`src/rtl/matmul2x2_seq_mac_pkg.sv`:
```
// Shared definitions for the sequential 2x2 matrix multiplier:
// element widths, FSM state encoding, element order and pack/unpack helpers.
package matmul2x2_seq_mac_pkg;

   // Element width; the downstream 8-bit ripple adder needs 2*W == 8.
   localparam int W         = 4;
   // Product width (W x W unsigned).
   localparam int PW        = 2 * W;
   // Result element width (sum of two products plus carry).
   localparam int SW        = 2 * W + 1;
   // Width of the multiplier bit counter.
   localparam int BCW       = 2;
   // Packed operand matrix width (four W-bit elements).
   localparam int OP_WIDTH  = 4 * W;
   // Packed result matrix width (four SW-bit elements).
   localparam int RES_WIDTH = 4 * SW;

   // Element index order: idx = {row, col}.
   localparam logic [1:0] IDX_C00 = 2'd0;
   localparam logic [1:0] IDX_C01 = 2'd1;
   localparam logic [1:0] IDX_C10 = 2'd2;
   localparam logic [1:0] IDX_C11 = 2'd3;

   // Control FSM states.
   typedef enum logic [1:0] {
      IDLE = 2'd0,
      MUL  = 2'd1,
      ADD  = 2'd2
   } state_t;

   // LSB position of operand element (row, col) inside a packed operand matrix.
   function automatic int op_lsb(input logic row, input logic col);
      return W * int'({row, col});
   endfunction

   // LSB position of result element idx inside the packed result matrix.
   function automatic int res_lsb(input logic [1:0] idx);
      return SW * int'(idx);
   endfunction

   // Extract operand element (row, col) from a packed operand matrix.
   function automatic logic [W-1:0] get_elem(input logic [OP_WIDTH-1:0] m,
                                             input logic                row,
                                             input logic                col);
      return m[op_lsb(row, col) +: W];
   endfunction

endpackage

```
`src/rtl/matmul2x2_seq_mac_if.sv`:
```
// Handshake and data bus between the operand source (master) and the
// sequential 2x2 matrix multiplier (slave).
interface matmul2x2_seq_mac_if;
   import matmul2x2_seq_mac_pkg::*;

   logic                 start;
   logic [OP_WIDTH-1:0]  a_in;
   logic [OP_WIDTH-1:0]  b_in;
   logic [RES_WIDTH-1:0] c_out;
   logic                 busy;
   logic                 done;

   modport master (
      output start, a_in, b_in,
      input  c_out, busy, done
   );

   modport slave (
      input  start, a_in, b_in,
      output c_out, busy, done
   );

endinterface

```
`src/rtl/eightbitadder.sv`:
```
// Team 8-bit ripple-carry adder: sum = a + b + cin, carry out of bit 7 on cout.
module eightbitadder (
   input  logic [7:0] a,
   input  logic [7:0] b,
   input  logic       cin,
   output logic [7:0] sum,
   output logic       cout
);

   logic [8:0] carry_s;

   // Ripple the carry through eight full-adder cells.
   always_comb begin
      carry_s    = 9'd0;
      sum        = 8'd0;
      carry_s[0] = cin;
      for (int i = 0; i < 8; i++) begin
         sum[i]       = a[i] ^ b[i] ^ carry_s[i];
         carry_s[i+1] = (a[i] & b[i]) | (a[i] & carry_s[i]) | (b[i] & carry_s[i]);
      end
      cout = carry_s[8];
   end

endmodule

```
`src/rtl/matmul2x2_seq_mac_shift_add_mult4.sv`:
```
// Sequential W x W unsigned shift-add multiplier, one multiplier bit per step.
// A step with clear=1 starts a new product (the accumulator is loaded with
// the first partial product instead of being added to).
module shift_add_mult4
   import matmul2x2_seq_mac_pkg::*;
(
   input  logic           clk,
   input  logic           rst,
   input  logic           step,
   input  logic           clear,
   input  logic [W-1:0]   mcand,
   input  logic           mbit,
   input  logic [BCW-1:0] bit_idx,
   output logic [PW-1:0]  prod
);

   logic [PW-1:0] partial_s;
   logic [PW-1:0] acc_r;

   // Partial product for the current multiplier bit, aligned to its weight.
   always_comb begin
      partial_s = {PW{1'b0}};
      if (mbit) begin
         partial_s = {{(PW-W){1'b0}}, mcand} << bit_idx;
      end else begin
         partial_s = {PW{1'b0}};
      end
   end

   // Accumulate partial products; clear restarts the product.
   always_ff @(posedge clk or posedge rst) begin
      if (rst) begin
         acc_r <= {PW{1'b0}};
      end else if (step) begin
         if (clear) begin
            acc_r <= partial_s;
         end else begin
            acc_r <= acc_r + partial_s;
         end
      end else begin
         acc_r <= acc_r;
      end
   end

   assign prod = acc_r;

endmodule

```
`src/rtl/matmul2x2_seq_mac.sv`:
```
// Sequential 2x2 unsigned matrix multiplier C = A x B.
// Each result element c_ij = a_i0*b_0j + a_i1*b_1j takes 9 clocks:
// 4 shift-add steps per product (two passes) plus one add/write edge.
// Elements are produced in the order c00, c01, c10, c11.
module matmul2x2_seq_mac
   import matmul2x2_seq_mac_pkg::*;
(
   input  logic                clk,
   input  logic                rst,
   matmul2x2_seq_mac_if.slave  bus
);

   state_t               state_r;
   logic [OP_WIDTH-1:0]  a_r;
   logic [OP_WIDTH-1:0]  b_r;
   logic [1:0]           idx_r;
   logic                 pass_r;
   logic [BCW-1:0]       bitcnt_r;
   logic [PW-1:0]        p0_r;
   logic [RES_WIDTH-1:0] c_r;
   logic                 busy_r;
   logic                 done_r;

   logic                 mult_step_s;
   logic                 mult_clear_s;
   logic [W-1:0]         mcand_s;
   logic [W-1:0]         b_elem_s;
   logic                 mbit_s;
   logic [PW-1:0]        prod_s;
   logic [PW-1:0]        sum_s;
   logic                 cout_s;

   // Multiplier is stepped on every MUL edge; the first bit of each pass restarts it.
   always_comb begin
      mult_step_s  = 1'b0;
      mult_clear_s = 1'b0;
      if (state_r == MUL) begin
         mult_step_s  = 1'b1;
         mult_clear_s = (bitcnt_r == {BCW{1'b0}});
      end else begin
         mult_step_s  = 1'b0;
         mult_clear_s = 1'b0;
      end
   end

   // Operand selection: multiplicand a(i,pass), multiplier bit from b(pass,j).
   always_comb begin
      mcand_s  = get_elem(a_r, idx_r[1], pass_r);
      b_elem_s = get_elem(b_r, pass_r, idx_r[0]);
      mbit_s   = b_elem_s[bitcnt_r];
   end

   shift_add_mult4 u_mult (
      .clk     (clk),
      .rst     (rst),
      .step    (mult_step_s),
      .clear   (mult_clear_s),
      .mcand   (mcand_s),
      .mbit    (mbit_s),
      .bit_idx (bitcnt_r),
      .prod    (prod_s)
   );

   // p0 is held in p0_r; p1 is still in the multiplier register during ADD.
   eightbitadder u_add (
      .a    (p0_r),
      .b    (prod_s),
      .cin  (1'b0),
      .sum  (sum_s),
      .cout (cout_s)
   );

   // Control FSM with counters, operand copy and result registers.
   always_ff @(posedge clk or posedge rst) begin
      if (rst) begin
         state_r  <= IDLE;
         a_r      <= {OP_WIDTH{1'b0}};
         b_r      <= {OP_WIDTH{1'b0}};
         idx_r    <= 2'd0;
         pass_r   <= 1'b0;
         bitcnt_r <= {BCW{1'b0}};
         p0_r     <= {PW{1'b0}};
         c_r      <= {RES_WIDTH{1'b0}};
         busy_r   <= 1'b0;
         done_r   <= 1'b0;
      end else begin
         case (state_r)
            IDLE: begin
               done_r <= 1'b0;
               if (bus.start) begin
                  a_r      <= bus.a_in;
                  b_r      <= bus.b_in;
                  idx_r    <= 2'd0;
                  pass_r   <= 1'b0;
                  bitcnt_r <= {BCW{1'b0}};
                  busy_r   <= 1'b1;
                  state_r  <= MUL;
               end else begin
                  busy_r   <= 1'b0;
                  state_r  <= IDLE;
               end
            end

            MUL: begin
               // On the first edge of pass 1 the multiplier still holds the
               // finished pass-0 product; keep it before it is overwritten.
               if (pass_r && (bitcnt_r == {BCW{1'b0}})) begin
                  p0_r <= prod_s;
               end else begin
                  p0_r <= p0_r;
               end
               if (bitcnt_r == BCW'(W - 1)) begin
                  bitcnt_r <= {BCW{1'b0}};
                  if (pass_r) begin
                     state_r <= ADD;
                  end else begin
                     pass_r  <= 1'b1;
                     state_r <= MUL;
                  end
               end else begin
                  bitcnt_r <= bitcnt_r + BCW'(1);
                  state_r  <= MUL;
               end
            end

            ADD: begin
               c_r[res_lsb(idx_r) +: SW] <= {cout_s, sum_s};
               pass_r <= 1'b0;
               if (idx_r == IDX_C11) begin
                  busy_r  <= 1'b0;
                  done_r  <= 1'b1;
                  state_r <= IDLE;
               end else begin
                  idx_r   <= idx_r + 2'd1;
                  state_r <= MUL;
               end
            end

            default: begin
               busy_r  <= 1'b0;
               done_r  <= 1'b0;
               state_r <= IDLE;
            end
         endcase
      end
   end

   assign bus.c_out = c_r;
   assign bus.busy  = busy_r;
   assign bus.done  = done_r;

endmodule

```
`src/flat_wrapper.sv`:
```
// flat-port wrapper written by rule: the top's interface ports become plain ports
module matmul2x2_seq_mac_flat import matmul2x2_seq_mac_pkg::*;
  (clk, rst, bus_start, bus_a_in, bus_b_in, bus_c_out, bus_busy, bus_done);
  matmul2x2_seq_mac_if bus_i ();
  input  logic clk;
  input  logic rst;
  input wire logic [$bits(bus_i.start)-1:0] bus_start;
  input wire logic [$bits(bus_i.a_in)-1:0] bus_a_in;
  input wire logic [$bits(bus_i.b_in)-1:0] bus_b_in;
  output wire logic [$bits(bus_i.c_out)-1:0] bus_c_out;
  output wire logic [$bits(bus_i.busy)-1:0] bus_busy;
  output wire logic [$bits(bus_i.done)-1:0] bus_done;
  assign bus_i.start = bus_start;
  assign bus_i.a_in = bus_a_in;
  assign bus_i.b_in = bus_b_in;
  assign bus_c_out = bus_i.c_out;
  assign bus_busy = bus_i.busy;
  assign bus_done = bus_i.done;
  matmul2x2_seq_mac u_core (.clk(clk), .rst(rst), .bus(bus_i));
endmodule
```
`config.mk`:
```
export PLATFORM = asap7
export DESIGN_NAME = matmul2x2_seq_mac_flat
export DESIGN_NICKNAME = d
export VERILOG_FILES = /design/src/rtl/matmul2x2_seq_mac_pkg.sv /design/src/rtl/matmul2x2_seq_mac_if.sv /design/src/rtl/eightbitadder.sv /design/src/rtl/matmul2x2_seq_mac_shift_add_mult4.sv /design/src/rtl/matmul2x2_seq_mac.sv /design/src/flat_wrapper.sv
export SDC_FILE = /design/constraint.sdc
export NUM_CORES = 1
export LEC_CHECK = 0
export ABC_AREA = 1
export ABC_CLOCK_PERIOD_IN_PS = 400
export BUFFER_PORTS_ARGS = -buffer_cell BUFx2_ASAP7_75t_R
export CAP_MARGIN = 20
export CORE_MARGIN = 1
export CORE_UTILIZATION = 57
export CORNER = BC
export DETAILED_ROUTE_END_ITERATION = 8
export HOLD_SLACK_MARGIN = 2.0
export PLACE_DENSITY = 0.84
export REMOVE_ABC_BUFFERS = 1
export SLEW_MARGIN = 10
export SYNTH_ARGS = -nofsm -noshare
export SYNTH_HDL_FRONTEND = slang
export SYNTH_HIERARCHICAL = 1
export SYNTH_MINIMUM_KEEP_SIZE = 0
export SYNTH_SLANG_ARGS = --single-unit
export TNS_END_PERCENT = 10
```
`constraint.sdc`:
```
# times in ps, capacitances in fF
create_clock -name clk -period 400 [get_ports clk]
set_clock_uncertainty 10 [all_clocks]
set_input_delay 120 -clock clk [delete_from_list [all_inputs] [get_ports clk]]
set_output_delay 120 -clock clk [all_outputs]
set_load 0.5 [all_outputs]
```
* Yosys cells after proc, flatten, opt, wreduce, memory -nomap -nowiden
Index checks and enable logic that the tools add are counted.
Operators by class: magnitude comparators 1, reduce and logical (&&, ||, !) cells 12, bitwise logic cells 52, muxes and demuxes 25, $mul 1, $add $sub $neg 4, div/mod/pow operators 0, eq/ne operators 8, shift-type cells 5
Operators by type and width (count):
- bitwise mux 36 bit | 1
- variable shift 9 x 33 -> 36 bit (first input constant) | 1
- indexed part select 9 x 33 -> 36 bit | 1
- negator 32 -> 33 bit | 1
- indexed part select 16 x 5 -> 4 bit | 2
- AND 1 bit | 22
- 2-to-1 mux 8 bit | 2
- bitwise XOR 1 bit | 15
- bitwise OR 1 bit | 14
- 2-to-1 mux 1 bit | 10
- 2-to-1 mux 2 bit | 5
- adder 8 bit | 1
- case mux 2 bit (2 select lines) | 2
- AND reduction 2 bit | 4
- left shift 4 x 2 -> 8 bit | 1
- equality test 2 bit (second input constant) | 3
- multiplier 4 x 2 -> 6 bit (first input constant) | 1
- != test 2 bit (second input constant) | 3
- case mux 1 bit (3 select lines) | 2
- case mux 2 bit (3 select lines) | 1
- AND reduction 3 bit | 2
- adder 2 x 1 -> 2 bit (second input constant) | 2
- zero test 2 bit | 2
- nonzero test 2 bit | 2
- 8 further kinds | 8
Word-level totals: bits in read-only memories 0, register bits 93, latch bits 0, RAM bits 0, memories kept 0, output and inout bits 38, word-level logic and storage cells 119

* Longest topological paths before layout
Gate-level depths: netlist of the first run.
depth in word-level cells 24, gate-level depth with buffers 19

* Hierarchy
Netlist of the first run, hierarchy kept.
Modules (own cells, without submodules):
- matmul2x2_seq_mac | area an instance 58.612 um^2, cells an instance 408, instances 1
- shift_add_mult4 | area an instance 14.653 um^2, cells an instance 126, instances 1
- eightbitadder | area an instance 2.799 um^2, cells an instance 24, instances 1

* Least setup slack after synthesis of the first run
Ideal clock, no wire load.
kind reg-to-reg, from register u_core.pass_r, to register u_core.u_mult.acc_r[7] (netlist: u_core/u_mult/prod[7]), period minus slack after synthesis 360.5 ps, library setup time 14.9 ps, arrival time 335.7 ps, slack 39.5 ps, stages on the path, launching flop included 20, cell sequence DFFASRHQNx1 > BUFx2 > INVx1 > BUFx2 > AOI21x1 > AOI211x1 > OAI21x1 > NAND2x2 > INVx2 > AND2x2 > INVx1 > FAx1 > FAx1 > INVx1 > OAI21x1 > AOI21x1 > NAND2x1 > AOI21x1 > OAI21x1 > NOR2x2
On the way: word-level cells in the longest chain between the ends 6
RTL lines:
- start, declared | RTL line matmul2x2_seq_mac.sv:17 | logic pass_r;
- start signal, assigned | RTL line matmul2x2_seq_mac.sv:80 | pass_r <= 1'b0;
- start signal, assigned | RTL line matmul2x2_seq_mac.sv:94 | pass_r <= 1'b0;
- start signal, assigned | RTL line matmul2x2_seq_mac.sv:117 | pass_r <= 1'b1;
- indexed part select 16 x 5 -> 4 bit (*) | RTL line matmul2x2_seq_mac_pkg.sv:45 | return m[op_lsb(row, col) +: W];
- binary-select mux 1 bit (select 2 bit) (*) | RTL line matmul2x2_seq_mac.sv:50 | mbit_s = b_elem_s[bitcnt_r];
- 2-to-1 mux 1 bit (implied by the code) (*) | RTL line matmul2x2_seq_mac.sv:50
- named net u_core.mbit_s | RTL line matmul2x2_seq_mac.sv:28 | logic mbit_s;
- 2-to-1 mux 8 bit (*) | RTL line matmul2x2_seq_mac_shift_add_mult4.sv:23 | if (mbit) begin
- adder 8 bit | RTL line matmul2x2_seq_mac_shift_add_mult4.sv:38 | acc_r <= acc_r + partial_s;
- 2-to-1 mux 8 bit (*) | RTL line matmul2x2_seq_mac_shift_add_mult4.sv:35 | if (clear) begin
- end signal, assigned | RTL line matmul2x2_seq_mac_shift_add_mult4.sv:36 | acc_r <= partial_s;
- end signal, assigned | RTL line matmul2x2_seq_mac_shift_add_mult4.sv:38
- end signal, assigned | RTL line matmul2x2_seq_mac_shift_add_mult4.sv:41 | acc_r <= acc_r;
- end, declared | RTL line matmul2x2_seq_mac_shift_add_mult4.sv:18 | logic [PW-1:0] acc_r;
Mark *: on every way through the listed nets, which the timed path passes. The rest lies on a longest branch. The select of a mux whose other input is x is not followed. A chain may end at the register's enable or synchronous reset.

* Final worst setup path of the first run
from register u_core.idx_r[0], to register u_core.u_mult.acc_r[7] (netlist: u_core/u_mult/prod[7])
On the way: word-level cells in the longest chain between the ends 6
RTL lines:
- start, declared | RTL line matmul2x2_seq_mac.sv:16 | logic [1:0] idx_r;
- start signal, assigned | RTL line matmul2x2_seq_mac.sv:134 | idx_r <= idx_r + 2'd1;
- indexed part select 16 x 5 -> 4 bit (*) | RTL line matmul2x2_seq_mac_pkg.sv:45
- binary-select mux 1 bit (select 2 bit) (*) | RTL line matmul2x2_seq_mac.sv:50
- 2-to-1 mux 1 bit (implied by the code) (*) | RTL line matmul2x2_seq_mac.sv:50
- named net u_core.mbit_s | RTL line matmul2x2_seq_mac.sv:28
- 2-to-1 mux 8 bit (*) | RTL line matmul2x2_seq_mac_shift_add_mult4.sv:23
- adder 8 bit | RTL line matmul2x2_seq_mac_shift_add_mult4.sv:38
- 2-to-1 mux 8 bit (*) | RTL line matmul2x2_seq_mac_shift_add_mult4.sv:35
Marked as above.

==> flow_metrics.py, run 1 <==
metrics = {
    "min_path": {
        "whs_path_depth": 2,
        "hp-start": "u_core/bus.c_out[5]$_DFFE_PP0P_",
        "min_path_type": "register to register",
        "hold_end": "u_core/bus.c_out[5]$_DFFE_PP0P_",
    },
    "critical_path": {
        "cp-start-kind": "register",
        "crit_fanout": 10,
        "cp_data_required_time_ps": 426,
        "path_class": "register to register",
        "regToRegSetupSlack_ps": 23,
        "critPathCaptureType": "register",
        "critPathArrivalTime_ps": 404,
        "r2r_start": "u_core/idx_r[0]$_DFFE_PP0P_",
        "ff2ff_path_depth": 19,
        "crit-reg2reg-capture": "u_core/u_mult/prod[7]$_DFFE_PP0P_",
    },
    "drt": {
        "drt-initial-drc-count": 161,
        "wl_m4_um": 119,
        "m2_length_um": 446,
        "route.detailed.drc": 0,
        "drt_wl_total_mm": 1.30,
        "post_drt_wl_per_cell_um": 1.60,
        "vias_per_cell": 6.18,
        "wl_m3_um": 683,
        "dr.pass1.iters": 4,
        "ant_nets": 0,
        "route.vias.total": 4993,
    },
    "placed_design": {
        "dp.cells": 792,
        "gp_congestion": 0.555,
        "hpwl_um": 998,
        "portBuffers": 72,
        "place_area_sq_um": 86.3,
    },
    "synth": {
        "synthCells": 558,
        "synth-seq-cells": 93,
        "syn_area_sq_um": 76.1,
        "syn_avg_cell_area_sq_um": 0.136,
        "ys_async_sr_fraction_pct": 100,
        "seq_area_frac_synth_pct": 46.3,
        "synthFlopType": "DFFASRHQNx1",
        "yosys_warnings": 35,
        "synth.distinct_cells": 35,
    },
    "run": {
        "drv_cap": 0,
    },
    "power_and_ir_drop": {
        "peakVddDrop_v": 0.00604,
        "power.density_nw_per_um2": 20000,
        "power.total_uw": 1760,
        "leakage_uw": 0.0435,
    },
    "clock_tree": {
        "cts_inserted_buffers": 9,
        "insertion_delay_ps": 49,
        "h-tree-depth": 3,
        "cts_tree": "done",
        "cts.sink_count": 93,
        "cts_setup_buffers": 0,
        "cts-root-buf": "BUFx4",
        "cts_buffer_depth": 2,
        "clk_pin_slew_ps": 22,
        "cts_resized": 0,
        "ctsHoldBuffers": 0,
    },
    "timing": {
        "min_period_over_period_pct": 94.4,
        "setup_viol": 0,
        "tightest_slew_ps": 129,
        "rsz0062_at_grt": "false",
        "hold_viol_final": 0,
        "slew_viol_final": 0,
        "clock.fmax_mhz": 2650,
        "slew-limit-headroom_pct": 59.7,
        "min_period_ps": 377,
    },
    "grt": {
        "grt-ovfl-total": 0,
        "grt_pass1_wl_mm": 2.20,
        "grt_usage_pct": 9.23,
        "grt_pass1_vias": 4916,
        "grt_max_degree": 57,
    },
    "cells_and_area": {
        "fin_cells": 808,
        "n_antenna_cell": 0,
        "fin_area_sq_um": 88.2,
        "area_delta_synth_final_pct": 15.9,
        "drive_gt1_share_pct": 23.2,
        "finalNetCount": 764,
    },
    "floorplanning": {
        "core_area_sq_um": 130,
        "initial_core_util_pct": 58.3,
        "io_pins": 73,
        "std_cell_rows": 42,
        "die_h_um": 13.6,
        "die_w_um": 13.6,
        "die_area_sq_um": 184,
    },
    "outcome": {
        "status": "finished, final reports clean",
    },
}
[cells by family (layout without fill, tap and decap cells)]
family,after synthesis,count (layout),share of synthesized area (%)
buffers and inverters,137,212,10.7
other,3,94,0.173
xor gates and xnor gates,3,3,0.633
adders and majority gates,10,10,2.68
and+or+nand+nor,161,161,20.1
DFF,93,93,46.3
AOI/OAI and AO/OA,151,151,19.4
[where the power goes]
part | switching [uW] | internal [uW] | total, uW
sequential | 89.9 | 472 | 562
clock | 129 | 81.2 | 210
combinational | 604 | 388 | 992
total | 823 | 941 | 1760
[per-stage QoR]
stage                     TNS (ps)  worst slack [ps]  hold slack [ps]  utilization (%)
after CTS                        0              24.8             38.2             67.6
after global routing             0              7.86             39.6             67.6
after global placement           0              31.6             37.6             66.1
final                            0              22.5             38.1             67.6
after floorplan              -32.9             -21.3             35.6                -
after detailed placement         0              27.8             38.0             66.1
[Yosys cell counts, types with 3 or more instances]
master       instances  area share, %
BUFx2               12            1.2
OA21x2               5           0.67
AOI21x1             17            2.6
AO21x1              98             11
OAI21x1             14            2.1
AND2x2              10            1.2
INVx2                6           0.46
NAND2x1             30            3.5
BUFx6f               3           0.58
AND3x1              13            1.5
NOR2x1              88             10
AO21x2               9            1.2
BUFx4f               3           0.46
NOR2x2               3           0.58
XOR2x2               3           0.63
DFFASRHQNx1         93             46
INVx3               16            1.5
FAx1                10            2.7
INVx1               91            5.2
NAND2x2             13            2.5
[routing by layer]
layer  global-route usage [%]  vias to the layer above  part of all wire, %
M7                          0                        -                    0
M6                          0                        0                    0
M5                       3.32                        2                  3.5
M4                       2.65                       42                  9.2
M3                       19.5                      290                   53
M2                       19.7                     2733                   34
M1                          -                     1926                    -
[state kept, by name (all words and copies together), names as in the netlist]
name / flops
u_core/idx_r: 2
u_core/bitcnt_r: 2
u_core/u_mult/prod: 8
u_core/p0_r: 8
u_core/pass_r: 1
u_core/bus.done: 1
u_core/state_r: 2
u_core/a_r: 16
u_core/bus.c_out: 36
u_core/bus.busy: 1
u_core/b_r: 16
[critical path, stage by stage, from the launching register on]
cell and delay, ps:
DFFASRHQNx1 57, INVx2 28, NOR2x1 13, OAI21x1 11, AOI21x1 9, NOR2x1 11
OAI21x1 14, NAND2x2 16, INVx2 14, AND2x2 18, INVx1 10, FAx1 29
FAx1 36, INVx1 14, OAI21x1 9, AOI21x1 11, NAND2x1 13, AOI21x1 11
AND2x2 19, NOR2x2 7
[worst max path at each step]
stage / start / endpoint / slack (ps)
after floorplan: u_core/pass_r$_DFFE_PP0P_ / u_core/u_mult/prod[7]$_DFFE_PP0P_ / -21
after global placement: u_core/u_mult/prod[0]$_DFFE_PP0P_ / u_core/bus.c_out[25]$_DFFE_PP0P_ / 32
after detailed placement: u_core/u_mult/prod[0]$_DFFE_PP0P_ / u_core/bus.c_out[25]$_DFFE_PP0P_ / 28
after CTS: u_core/idx_r[0]$_DFFE_PP0P_ / u_core/u_mult/prod[7]$_DFFE_PP0P_ / 25
after global routing: u_core/idx_r[0]$_DFFE_PP0P_ / u_core/u_mult/prod[7]$_DFFE_PP0P_ / 8
final: u_core/idx_r[0]$_DFFE_PP0P_ / u_core/u_mult/prod[7]$_DFFE_PP0P_ / 23
[placed cells by master, fill, tap and decap left out, types with 2 or more instances in the layout]
cell type     n
NOR2x2        3
NAND2x2      13
XOR2x2        3
BUFx3         8
AO22x1        2
INVx1        90
NOR2x1       88
FAx1         10
AO32x1        2
NAND2x1      30
AND3x1       12
BUFx4         9
AO221x1       2
AO21x2        9
INVx3        18
BUFx2        72
OAI21x1      14
INVx4         2
INVx2         7
DFFASRHQNx1  93
TIEHIx1      93
AO21x1       98
AND2x2       10
OA21x2        5
AOI21x1      17
[cell type report]
type                    instances  area [sq um]
repair buffers                 81          6.09
multi-input cells             325          32.6
flip-flops and latches         93          35.3
tie cells                      94          4.11
clock buffers                  10          1.15
fillers                       681          42.3
well taps                      84          2.45
clock inverters                 6         0.744
inverters                     115          5.77
(Power assumes the default switching activity.)
==> run 2, diff against run 1 <==
--- a/config.mk
+++ b/config.mk
@@ -5,7 +5,7 @@
 export SDC_FILE = /design/constraint.sdc
 export NUM_CORES = 1
 export LEC_CHECK = 0
-export ABC_AREA = 1
+export ABC_AREA = 0
 export ABC_CLOCK_PERIOD_IN_PS = 400
 export BUFFER_PORTS_ARGS = -buffer_cell BUFx2_ASAP7_75t_R
 export CAP_MARGIN = 20
==> run 2 against run 1 <==
Compared with the run above: synthesized area is 3.6% higher; critical path type unchanged; setup slack lost 16 ps; synthesized cell count increased by 2.3%; sequential share of layout area is 1.2 points lower; clock power rose by 10%; via count increased by 6.5%; critical path depth is 2 lower; cell count increased by 2.1%; critical endpoint is now u_core/u_mult/prod[6]$_DFFE_PP0P_; total power grew 20%; utilization shrank 0.73 points; design area rose by 3.2%.
==> flow_metrics.py, run 2 <==
metrics = {
    "critical_path": {
        "critPathArrivalTime_ps": 419,
        "cp-start-kind": "register",
        "path_delay_family": "compound AO/OA/AOI/OAI gates",
        "critPathSlowestCell": "DFFASRHQNx1",
        "critPathMaxStageDelay_ps": 51,
        "path_class": "register to register",
        "critPathCaptureType": "register",
        "cp_data_required_time_ps": 426,
        "path_buf_inv": 3,
        "crit_fanout": 6,
        "worstPathCellList": "BUFx6f > AND2x2 > AO21x1 > AOI221x1 > AO22x2 > INVx2 > OR4x1 > OR2x2 > FAx1 > INVx1 > OR4x1 > OA211x2 > OA31x2 > MAJx2 > NOR2x2 > AND2x4 > OA211x2",
    },
    "cells_and_area": {
        "fin_area_sq_um": 91.0,
        "drive_gt1_share_pct": 36.1,
        "finalNetCount": 779,
        "mostFrequentLayoutCells": "93 x DFFASRHQNx1, 93 x TIEHIx1, 80 x INVx1",
        "final_util_pct": 66.9,
        "area_delta_synth_final_pct": 15.4,
        "n_antenna_cell": 0,
        "largest_reg_flops": 36,
    },
    "synth": {
        "synthCells": 571,
        "yosys-top-cells-count": "93 x DFFASRHQNx1, 82 x INVx1, 74 x NAND2x1",
        "syn_area_sq_um": 78.8,
        "yosys_warnings": 35,
        "synth_top_area_share_pct": 44.7,
        "yosysMostFrequentCell": "DFFASRHQNx1",
        "ys_top_cells_by_area": "DFFASRHQNx1 45%, OA21x2 8.7%, NAND2x1 8.2%, AO21x1 4.6%, INVx1 4.6%",
        "synthFlopType": "DFFASRHQNx1",
        "seq_area_frac_synth_pct": 44.7,
        "synth.distinct_cells": 43,
        "ys_async_sr_fraction_pct": 100,
        "syn_avg_cell_area_sq_um": 0.138,
        "synth-seq-cells": 93,
        "yosysTopAreaCell": "DFFASRHQNx1",
    },
    "placed_design": {
        "pre_cts_ws_ps": 6.31,
        "portBuffers": 72,
        "place_area_sq_um": 88.6,
        "gp_congestion": 0.582,
        "hpwl_mm": 1.03,
    },
    "power_and_ir_drop": {
        "pwr-share-comb_pct": 60.4,
        "power.switching_uw": 894,
        "share_seq_of_total_power_pct": 28.7,
        "swShare_pct": 42.2,
        "clkPwrFrac_pct": 10.9,
        "leakage_uw": 0.0465,
        "power.density_nw_per_um2": 23300,
        "power.total_uw": 2120,
        "peakVddDrop_v": 0.00652,
        "p_int_uw": 1230,
    },
    "floorplanning": {
        "die_w_um": 13.8,
        "io_pins": 73,
        "die_h_um": 13.8,
        "initial_core_util_pct": 57.9,
        "std_cell_rows": 43,
        "core_area_sq_um": 136,
        "die_area_sq_um": 189,
    },
    "drt": {
        "post_drt_wl_per_cell_um": 1.67,
        "dr.pass1.iters": 4,
        "drt-initial-drc-count": 112,
        "vias_per_cell": 6.45,
        "drt_wl_total_mm": 1.38,
        "route.vias.total": 5319,
        "route.detailed.drc": 0,
        "ant_nets": 0,
    },
    "timing": {
        "min_period_ps": 393,
        "tightest_slew_ps": 138,
        "slew_viol_final": 0,
        "setup_viol": 0,
        "setup_ws_ps": 6.99,
        "hold_viol_final": 0,
        "hold_ws_ps": 29.0,
        "clock.fmax_mhz": 2540,
        "slew-limit-headroom_pct": 56.7,
        "min_period_over_period_pct": 98.3,
    },
    "outcome": {
        "status": "finished, final reports clean",
    },
    "grt": {
        "grt_pass1_vias": 5107,
        "grt_pass1_wl_mm": 2.33,
        "grt_max_degree": 58,
        "grt_usage_pct": 9.25,
        "grt-ovfl-total": 0,
    },
    "clock_tree": {
        "clk_pin_slew_ps": 21,
        "h-tree-depth": 3,
        "ctsHoldBuffers": 0,
        "cts_tree": "done",
        "insertion_delay_ps": 50,
        "cts.sink_count": 93,
        "cts_inserted_buffers": 9,
        "cts-root-buf": "BUFx4",
        "cts_buffer_depth": 2,
    },
    "run": {
        "drv_cap": 0,
    },
    "min_path": {
        "min_path_type": "register to register",
    },
}
## run 2: cell types whose count changed in the layout (fill, tap and decap cells not counted), moves of 15 or more
cell | before | now
NOR2x1 | 88 | 31
OR2x2 | 0 | 15
OA21x2 | 5 | 67
NAND2x1 | 30 | 74
AOI21x1 | 17 | 1
OA211x2 | 0 | 16
AO21x1 | 98 | 41
## run 2: per-stage QoR
| step | TNS (ps) | cells |
|---|---|---|
| finish | 0 | 825 |
| floorplan | -128 | 631 |
| global route | -2.30 | 825 |
| global placement | 0 | 805 |
| CTS | 0 | 821 |
| detailed placement | 0 | 805 |
## run 2: metal layers
layer  vias up  GRT usage [%]  routed length [um]
M1        2019              -                   -
M2        2920           20.2                 491
M3         336           19.1                 714
M4          44           2.75                 122
M5           0           3.42                  48
M6           0              0                   0
M7           -              0                   0
## run 2: cell families (layout without fill, tap and decap cells)
kind of cell	count (synthesis)	in the layout	share of synthesized area, %
flops	93	93	44.7
fa+ha+maj	12	12	2.92
simple gates	173	173	20.0
other cells	3	94	0.167
compound gates	152	152	20.6
buf+inv	137	214	11.3
xor+xnor	1	1	0.222
## run 2: repair_timing
| item | 4_1_cts | 5_1_grt |
|---|---|---|
| gates resized for setup | 0 | 3 |
| setup buffers | 0 | 4 |
| setup endpoints to repair | 0 | 2 |
## run 2: path summary, 6_finish.rpt
path	startpoint	end	slack (ps)	cells past startpoint
hold / removal	u_core/bus.done$_DFFE_PP0P_	u_core/bus.done$_DFFE_PP0P_	29	1
setup reg to reg	u_core/idx_r[0]$_DFFE_PP0P_	u_core/u_mult/prod[6]$_DFFE_PP0P_	7	17
hold reg to reg	u_core/bus.done$_DFFE_PP0P_	u_core/bus.done$_DFFE_PP0P_	29	1
max in group asynchronous	rst	u_core/b_r[6]$_DFFE_PP0P_	227	3
min in group asynchronous	rst	u_core/u_mult/prod[7]$_DFFE_PP0P_	72	2
setup / recovery	u_core/idx_r[0]$_DFFE_PP0P_	u_core/u_mult/prod[6]$_DFFE_PP0P_	7	17
## run 2: final cells by class
class | count | area, sq um
fillers | 670 | 45.1
inverters | 106 | 5.38
flip-flops and latches | 93 | 35.3
clock buffers | 13 | 1.68
multi-input cells | 338 | 34.5
clock inverters | 3 | 0.277
well taps | 86 | 2.51
tie cells | 94 | 4.11
repair buffers | 92 | 7.26
## run 2: power groups by stage
stage	registers [uW]	clock network [uW]	logic [uW]
6_report	608	232	1280
3_3_place_gp	616	0	1230
4_1_cts	608	233	1260
5_1_grt	616	242	1340
3_5_place_dp	617	0	1250
2_1_floorplan	622	0	1050
==> run 3, diff against run 2 <==
--- a/config.mk
+++ b/config.mk
@@ -9,12 +9,14 @@
 export ABC_CLOCK_PERIOD_IN_PS = 400
 export BUFFER_PORTS_ARGS = -buffer_cell BUFx2_ASAP7_75t_R
 export CAP_MARGIN = 20
+export CELL_PAD_IN_SITES_DETAIL_PLACEMENT = 1
+export CELL_PAD_IN_SITES_GLOBAL_PLACEMENT = 1
 export CORE_MARGIN = 1
-export CORE_UTILIZATION = 57
+export CORE_UTILIZATION = 47
 export CORNER = BC
 export DETAILED_ROUTE_END_ITERATION = 8
 export HOLD_SLACK_MARGIN = 2.0
-export PLACE_DENSITY = 0.84
+export PLACE_DENSITY = 0.86
 export REMOVE_ABC_BUFFERS = 1
 export SLEW_MARGIN = 10
 export SYNTH_ARGS = -nofsm -noshare
==> run 3 against run 2 <==
Compared with the run above: maximum frequency grew 0.62%; flip-flop and latch count is the same; non-clock buffer count is the same; via count is essentially flat; routed wire length grew 9.4%; register-to-register slack gained 2 ps; critical path depth is the same; clock power is essentially flat; sequential share of layout area shrank 0.31 points; combinational power is essentially flat.
==> flow_metrics.py, run 3 (synthesized netlist as in run 2, its figures left out) <==
metrics = {
    "timing": {
        "slew_viol_final": 0,
        "setup_viol": 0,
        "tightest_slew_ps": 148,
        "clock.fmax_mhz": 2560,
        "slew-limit-headroom_pct": 53.9,
        "min_period_ps": 391,
        "min_period_over_period_pct": 97.6,
        "hold_viol_final": 0,
    },
    "cells_and_area": {
        "seqCellArea_sq_um": 35.3,
        "fin_cells": 833,
        "largest_reg_flops": 36,
        "drive_gt1_share_pct": 36.3,
        "multiInputGateArea_sq_um": 34.5,
        "finalNetCount": 779,
        "area_delta_synth_final_pct": 16.4,
        "n_fill_cell": 1174,
        "mostFrequentLayoutCells": "93 x DFFASRHQNx1, 93 x TIEHIx1, 80 x INVx1",
        "n_antenna_cell": 0,
    },
    "placed_design": {
        "portBuffers": 72,
        "dp.cells": 814,
        "hpwl_mm": 1.14,
        "gp_congestion": 0.562,
    },
    "floorplanning": {
        "io_pins": 73,
        "std_cell_rows": 47,
        "core_area_sq_um": 164,
        "die_area_sq_um": 223,
        "die_h_um": 14.9,
        "initial_core_util_pct": 48.1,
        "die_w_um": 14.9,
    },
    "drt": {
        "vias_per_cell": 6.39,
        "m2_length_um": 564,
        "drt-initial-drc-count": 146,
        "route.vias.total": 5320,
        "ant_nets": 0,
        "post_drt_wl_per_cell_um": 1.81,
        "wl_m3_um": 809,
        "top_layer_used": "M5",
        "dr.pass1.iters": 3,
        "drt_wl_total_mm": 1.51,
        "wl_m4_um": 90,
        "route.detailed.drc": 0,
    },
    "clock_tree": {
        "cts_buffer_depth": 2,
        "insertion_delay_ps": 51,
        "ctsHoldBuffers": 0,
        "cts_inserted_buffers": 9,
        "cts-root-buf": "BUFx4",
        "h-tree-depth": 3,
        "clk_pin_slew_ps": 23,
        "cts.sink_count": 93,
        "cts_tree": "done",
    },
    "power_and_ir_drop": {
        "power.switching_uw": 919,
        "leakage_uw": 0.0464,
        "power.density_nw_per_um2": 23200,
        "p_int_uw": 1200,
        "swShare_pct": 43.3,
        "clkPwrFrac_pct": 10.8,
        "power.total_uw": 2120,
        "peakVddDrop_v": 0.00488,
        "share_seq_of_total_power_pct": 28.7,
        "pwr-share-comb_pct": 60.5,
    },
    "grt": {
        "grt_usage_pct": 8.46,
        "grt_pass1_vias": 5359,
        "grt_max_degree": 42,
        "grt_pass1_wl_mm": 2.52,
        "grt-ovfl-total": 0,
    },
    "critical_path": {
        "critPathArrivalTime_ps": 418,
        "path_class": "register to register",
        "cp_data_required_time_ps": 427,
        "crit_fanout": 7,
        "cp-start-kind": "register",
        "critPathCaptureType": "register",
    },
    "outcome": {
        "status": "finished, final reports clean",
    },
    "run": {
        "drv_cap": 0,
    },
    "min_path": {
        "min_path_type": "register to register",
    },
}
## run 3: cell count changes in the layout (fill, tap and decap cells not counted)
| cell | previous run | this run |
|---|---|---|
| BUFx8 | 3 | 0 |
| BUFx3 | 15 | 16 |
| BUFx6f | 4 | 3 |
| CKINVDCx5p33 | 0 | 1 |
| CKINVDCx6p67 | 0 | 1 |
| CKINVDCx8 | 0 | 1 |
| INVx2 | 6 | 5 |
| INVx4 | 0 | 1 |
| NAND2x1 | 74 | 73 |
| NAND2x2 | 2 | 3 |
## run 3: per-layer routing
layer / GRT usage (%) / vias to the layer above
M1: - / 2019
M2: 18.2 / 3045
M3: 18.3 / 212
M4: 2.21 / 44
M5: 2.30 / 0
M6: 0 / 0
M7: 0 / -
## run 3: layout make-up
type | instances | area share (%)
Clock buffer | 10 | 1.26
Inverter | 106 | 5.88
Sequential cell | 93 | 38.5
Multi-Input combinational cell | 338 | 37.7
Timing Repair Buffer | 92 | 7.86
Clock inverter | 6 | 1.40
Tie cell | 94 | 4.48
Tap cell | 94 | 2.99
## run 3: power by group through the flow
stage	Combinational (uW)	Sequential, uW	Clock [uW]
4_1_cts	1270	609	230
3_3_place_gp	1240	617	0
3_5_place_dp	1260	619	0
5_1_grt	1350	618	241
6_report	1290	608	229
2_1_floorplan	1050	622	0
## run 3: path summary, 6_finish.rpt
path	start	end	slack (ps)	depth (start not counted)
max	u_core/idx_r[0]$_DFFE_PP0P_	u_core/u_mult/prod[6]$_DFFE_PP0P_	9	17
min	u_core/bus.done$_DFFE_PP0P_	u_core/bus.done$_DFFE_PP0P_	30	1
max reg2reg	u_core/idx_r[0]$_DFFE_PP0P_	u_core/u_mult/prod[6]$_DFFE_PP0P_	9	17
min reg2reg	u_core/bus.done$_DFFE_PP0P_	u_core/bus.done$_DFFE_PP0P_	30	1
max in group asynchronous	rst	u_core/pass_r$_DFFE_PP0P_	206	3
min in group asynchronous	rst	u_core/u_mult/prod[7]$_DFFE_PP0P_	69	2
## run 3: worst max-delay path, stage by stage (launching register included)
cell and delay (ps):
DFFASRHQNx1 52, BUFx6f 20, AND2x2 15, AO21x1 16, AOI221x1 13, AO22x2 23, INVx2 7, OR4x1 26
OR2x2 20, FAx1 20, INVx1 14, OR4x1 27, OA211x2 27, OA31x2 21, MAJx2 23, NOR2x2 9
AND2x4 14, OA211x2 17
## run 3: timing repair
item,in CTS,in global routing
resized for setup,0,6
endpoints found under the setup margin,0,2
setup buffers,0,2
hold endpoints to repair,0,0
## run 3: metrics by stage
stage | worst slack (ps) | TNS, ps | hold WS [ps] | utilization [%] | instance area [sq um]
after detailed placement | 10.1 | 0 | 28.7 | 54.3 | 88.9
final | 9.42 | 0 | 29.9 | 56.0 | 91.7
after global routing | -0.589 | -0.589 | 30.4 | 56.0 | 91.7
after CTS | 3.53 | 0 | 29.5 | 55.7 | 91.3
after floorplan | -48.0 | -128 | 27.4 | - | 79.2
after global placement | 14.8 | 0 | 28.7 | 54.3 | 88.9
